===== src/rtl/register_file_pkg.sv =====
// Shared constants and types for the register file.
// Default geometry, data word and register address typedefs.
package register_file_pkg;

    localparam int DATA_W_DEF = 32;
    localparam int ADDR_W_DEF = 5;

    typedef logic [DATA_W_DEF-1:0] word_t;
    typedef logic [ADDR_W_DEF-1:0] addr_t;

endpackage


===== src/rtl/register_file_if.sv =====
// Write/read bus of the register file.
// Master drives write and read addresses; slave returns read data.
interface register_file_if
    import register_file_pkg::*;
#(
    parameter int DATA_W = DATA_W_DEF,
    parameter int ADDR_W = ADDR_W_DEF
);

    logic              EN;
    logic [ADDR_W-1:0] WA;
    logic [DATA_W-1:0] WD;
    logic [ADDR_W-1:0] ADR1;
    logic [ADDR_W-1:0] ADR2;
    logic [DATA_W-1:0] RS1;
    logic [DATA_W-1:0] RS2;

    modport master (
        output EN, WA, WD, ADR1, ADR2,
        input  RS1, RS2
    );

    modport slave (
        input  EN, WA, WD, ADR1, ADR2,
        output RS1, RS2
    );

endinterface


===== src/rtl/register_file.sv =====
// Two-read, one-write register file with hardwired zero register.
// Reads are combinational; writes land on the rising clock edge.
module register_file
    import register_file_pkg::*;
#(
    parameter int DATA_W = DATA_W_DEF,
    parameter int ADDR_W = ADDR_W_DEF
) (
    input logic             CLK,
    input logic             RST_N,
    register_file_if.slave  bus
);

    localparam int NREG = 2 ** ADDR_W;

    logic [DATA_W-1:0] regs_q [NREG];
    logic [DATA_W-1:0] regs_d [NREG];

    // Next state: keep contents, apply one write unless aimed at reg 0.
    always_comb begin
        regs_d = regs_q;
        if (bus.EN && (bus.WA != '0)) begin
            regs_d[bus.WA] = bus.WD;
        end
        regs_d[0] = '0;
    end

    // Storage with asynchronous clear of every register.
    always_ff @(posedge CLK or negedge RST_N) begin
        if (!RST_N) begin
            for (int i = 0; i < NREG; i++) begin
                regs_q[i] <= '0;
            end
        end else begin
            regs_q <= regs_d;
        end
    end

    // Read muxes: no bypass, reg 0 forced to zero.
    always_comb begin
        bus.RS1 = (bus.ADR1 == '0) ? '0 : regs_q[bus.ADR1];
        bus.RS2 = (bus.ADR2 == '0) ? '0 : regs_q[bus.ADR2];
    end

endmodule


===== src/flat_wrapper.sv =====
// flat-port wrapper written by rule: the top's interface ports become plain ports
module register_file_flat import register_file_pkg::*;
#(
    parameter int DATA_W = DATA_W_DEF,
    parameter int ADDR_W = ADDR_W_DEF
)
  (CLK, RST_N, bus_EN, bus_WA, bus_WD, bus_ADR1, bus_ADR2, bus_RS1, bus_RS2);
  register_file_if #(.DATA_W(DATA_W), .ADDR_W(ADDR_W)) bus_i ();
  input logic CLK;
  input logic RST_N;
  input wire logic [$bits(bus_i.EN)-1:0] bus_EN;
  input wire logic [$bits(bus_i.WA)-1:0] bus_WA;
  input wire logic [$bits(bus_i.WD)-1:0] bus_WD;
  input wire logic [$bits(bus_i.ADR1)-1:0] bus_ADR1;
  input wire logic [$bits(bus_i.ADR2)-1:0] bus_ADR2;
  output wire logic [$bits(bus_i.RS1)-1:0] bus_RS1;
  output wire logic [$bits(bus_i.RS2)-1:0] bus_RS2;
  assign bus_i.EN = bus_EN;
  assign bus_i.WA = bus_WA;
  assign bus_i.WD = bus_WD;
  assign bus_i.ADR1 = bus_ADR1;
  assign bus_i.ADR2 = bus_ADR2;
  assign bus_RS1 = bus_i.RS1;
  assign bus_RS2 = bus_i.RS2;
  register_file #(.DATA_W(DATA_W), .ADDR_W(ADDR_W)) u_core (.CLK(CLK), .RST_N(RST_N), .bus(bus_i));
endmodule

===== config.mk =====
export PLATFORM = asap7
export DESIGN_NAME = register_file_flat
export DESIGN_NICKNAME = d
export VERILOG_FILES = /design/src/rtl/register_file_pkg.sv /design/src/rtl/register_file_if.sv /design/src/rtl/register_file.sv /design/src/flat_wrapper.sv
export SDC_FILE = /design/constraint.sdc
export NUM_CORES = 2
export LEC_CHECK = 0
export BUFFER_PORTS_ARGS = -buffer_cell BUFx3_ASAP7_75t_R
export CORE_AREA = 2.5 2.5 64.7 40.1
export CORNER = WC
export CTS_CLUSTER_DIAMETER = 30
export DETAILED_ROUTE_END_ITERATION = 10
export DIE_AREA = 0 0 67.2 42.6
export SLEW_MARGIN = 20
export SYNTH_ARGS = -nofsm -noshare
export SYNTH_HDL_FRONTEND = slang
export SYNTH_SLANG_ARGS = --single-unit

===== constraint.sdc =====
# times in ps, capacitances in fF
create_clock -name CLK -period 480 [get_ports CLK]
set_input_delay 24 -clock CLK [delete_from_list [all_inputs] [get_ports CLK]]
set_output_delay 24 -clock CLK [all_outputs]
set_load 5 [all_outputs]

==> impl_results.md <==
- CP required: 456 ps
- Seq pwr share: 42.7%
- Total power: 0.00666 W
- Num CTS Buffers: 52
- Psw: 0.00215 W
- Setup crit start kind: flop
- Largest net degree at the start of global routing: 70
- Worst Max-Slew Pin Slew: 235 ps
- Die ar.: 2860 um2
- Chip Width: 67.2 um
- Ys Warns: 1
- Setup violations, final: 64
- Critical Path Slowest Stage Cell: DFFASRHQNx1
- Global-route wire length before repair: 40.9 mm
- Buf+Inv Stages, Crit Path: 1
- Number of global-route vias before repair: 60.4k
- Crit path time final: 552 ps
- Critical-path cell list: AND2x2 > AO21x1 > OA221x2 > AOI221x1 > AO31x2 > BUFx6f
- TritonRoute pass-1 iters: 5
- Int Pwr: 0.00450 W
- Rows: 138
- Period utilisation layout: 115%
- CP top delay family: compound AO/OA/AOI/OAI gates
- CP arrival: 528 ps
- Max VDD drop: 4.00 mV
- Post-Place Setup Slack: 1.93 ps
- R2R setup slack: 222 ps
- Failing checks: setup timing
- Vias: 73.7k
- Post-Layout Inst Area: 1030 um2
- Commonest non-fill, non-tap cell in the layout: AO21x1
- Hold Fails Final Rpt: 0
- M4 Wirelength: 4.59 mm
- HPWL Detailed: 19.3 mm
- Placeable core area: 2320 um2
- Largest stage delay, worst path: 99 ps
- Peak Freq: 1.81 GHz
- Worst Hold Class: input pin to async pin
- Placer Congestion: 0.603
- CTS max path bufs: 3
- Crit path max fanout: 3
- Instance area at placement: 978 um2
- Avg Vias per Cell: 8.74
- Commonest non-fill, non-tap cells in the layout: AO21x1, NOR2x1, DFFASRHQNx1, TIEHIx1, NAND2x1
- Final Core Density: 44.4%
- Total congestion overflow: 0
- Cells after Synth: 6850
- Routed length on M2: 10.9 mm
- Critical Setup Path Class: flop to output pin
- PortBufs: 113
- Total track usage: 11.7%
- Clock share of power: 25.2%
- Worst-Skew Late Latency: 132 ps
- Rel. slew slack: 26.5%
- NumNets Final: 8020
- Initial drt markers: 2111
- Fin. max-slew vios: 0
- Worst R2R Start: u_core.regs_q[429]$_DFFE_PN0P_
- Final WS setup: -72.5 ps
- Syn Std Cell Area: 925 um2
- Most flop-heavy register: u_core.regs_q
- Layout area overhead: 11.0%
- M3 Wirelength: 13.1 mm
- Starting Density: 40.0%
- Worst path depth: 6
- Switch share: 32.3%
- Clock sink count: 992
- Clock-pin slew on the worst setup and hold paths: 23 ps
- Largest regs: u_core.regs_q: 992 flops
- Worst Setup End Kind: output pin
- Leakage: 9230 nW
- Status: complete, but fails checks
- RR Endpoint: u_core.regs_q[429]$_DFFE_PN0P_
- Register bit total from synthesis: 992
- Max-cap viol count: 0
- Clock skew: 0 ps
- Synth Area per Inst: 0.135 um2
- Yosys cell types: 29
- CTS H-tree depth: 2
- Combinational share of power: 32.1%
- Top sig layer: M7
- Die H: 42.6 um
- Post-DRT Antenna Nets: 0
- Reg2reg path depth: 4
- # diodes: 0
- CTS tree: done
- Power Density: 6480 nW/um2
- Routed length per instance: 3.45 um
- CTS root buffer: BUFx16f
- WL final: 29.1 mm
- Max reg flops: 992
- Layout cell share with drive strength beyond 1: 26.1%
- Post-route DRC: 0
- RSZ-0062 raised after global routing: true
- Register area share after synthesis: 40.6%
- I/O pin count: 114
-- synth_stat cells --
cell type | number | area, um2
BUFx2 | 473 | 34.5
BUFx4f | 55 | 6.42
AND2x2 | 123 | 10.8
DFFASRHQNx1 | 992 | 376
BUFx3 | 152 | 13.3
INVx1 | 478 | 20.9
AO31x2 | 64 | 14.9
OA221x2 | 64 | 14.9
BUFx5 | 2 | 0.233
OR4x1 | 129 | 13.2
OA211x2 | 754 | 87.9
TIEHIx1 | 1 | 0.0437
INVx3 | 1 | 0.0729
AOI221x1 | 50 | 10.2
BUFx12f | 7 | 1.84
NOR2x2 | 4 | 0.583
AND4x1 | 7 | 0.714
AND3x1 | 104 | 9.10
AO21x1 | 1166 | 102
AND2x4 | 1 | 0.146
NOR2x1 | 1036 | 90.6
AO221x1 | 28 | 4.08
OAI21x1 | 100 | 11.7
NAND2x1 | 789 | 69.0
OR3x1 | 5 | 0.437
OA21x2 | 188 | 19.2
AOI211x1 | 50 | 8.75
BUFx6f | 25 | 3.65
OR2x2 | 2 | 0.175
-- final cells by class --
class | count | area (um2)
clock buffer | 72 | 25.6
multi-input combinational | 4664 | 468
sequential | 992 | 376
fill | 11400 | 1290
tap | 416 | 12.1
clock inverter | 24 | 2.36
inverter | 479 | 21.3
tie | 992 | 43.4
timing repair buffer | 789 | 78.0
-- power by group through the flow --
stage / clock (W) / sequential, W / combinational, W
final: 0.00168 / 0.00284 / 0.00213
after global routing: 0.00174 / 0.00287 / 0.00223
after CTS: 0.00168 / 0.00284 / 0.00209
after detailed placement: 0 / 0.00288 / 0.00199
after global placement: 0 / 0.00288 / 0.00197
after floorplan: 0 / 0.00282 / 0.00172
-- routing by layer --
metal | track usage [%] | vias up
M3 | 22.1 | 6380
M2 | 30.1 | 42300
M7 | 0 | -
M5 | 1.24 | 6
M4 | 3.91 | 377
M6 | 0 | 2
M1 | - | 24600
-- worst min-delay path, stage by stage --
cell    delay, ps
BUFx2          19
BUFx2          24
BUFx12         34
BUFx2         100
-- what timing repair did --
| action | in CTS | in global routing |
|---|---|---|
| setup buffers | 103 | 30 |
| endpoints found under the setup margin | 64 | 64 |
| hold buffers | 99 | 0 |
| pin swaps | 178 | 57 |
| gates resized for setup | 128 | 0 |
| endpoints found under the hold margin | 1293 | 0 |
-- worst max-delay path by stage --
stage | from | end | slack, ps
6_report | u_core.regs_q[726]$_DFFE_PN0P_ | bus_RS2[22] | -72
5_1_grt | u_core.regs_q[725]$_DFFE_PN0P_ | bus_RS2[21] | -89
4_1_cts | u_core.regs_q[725]$_DFFE_PN0P_ | bus_RS2[21] | -87
3_5_place_dp | bus_ADR1[2] | bus_RS1[31] | 2
3_3_place_gp | bus_ADR1[2] | bus_RS1[31] | -2
2_1_floorplan | bus_ADR1[1] | bus_RS1[26] | 119
-- cells by family (layout without fill, tap and decap cells) --
family	count (synthesis)	count (layout)	synth area share, %
DFF	992	992	40.6
other	1	992	0.00473
buffers and inverters	1193	1364	8.74
and+or+nand+nor	2200	2200	21.0
AOI/OAI and AO/OA	2464	2464	29.6
-- per-stage QoR --
| step | hold slack, ps | TNS (ps) | std cells |
|---|---|---|---|
| final | 20.5 | -2743 | 8428 |
| after global routing | 18.2 | -3901 | 8428 |
| after CTS | 0.285 | -3712 | 8395 |
| after detailed placement | 32.4 | 0 | 8097 |
| after global placement | 32.6 | -2.33 | 8095 |
| after floorplan | -4.25 | 0 | 7841 |
(Power assumes the default switching activity.)
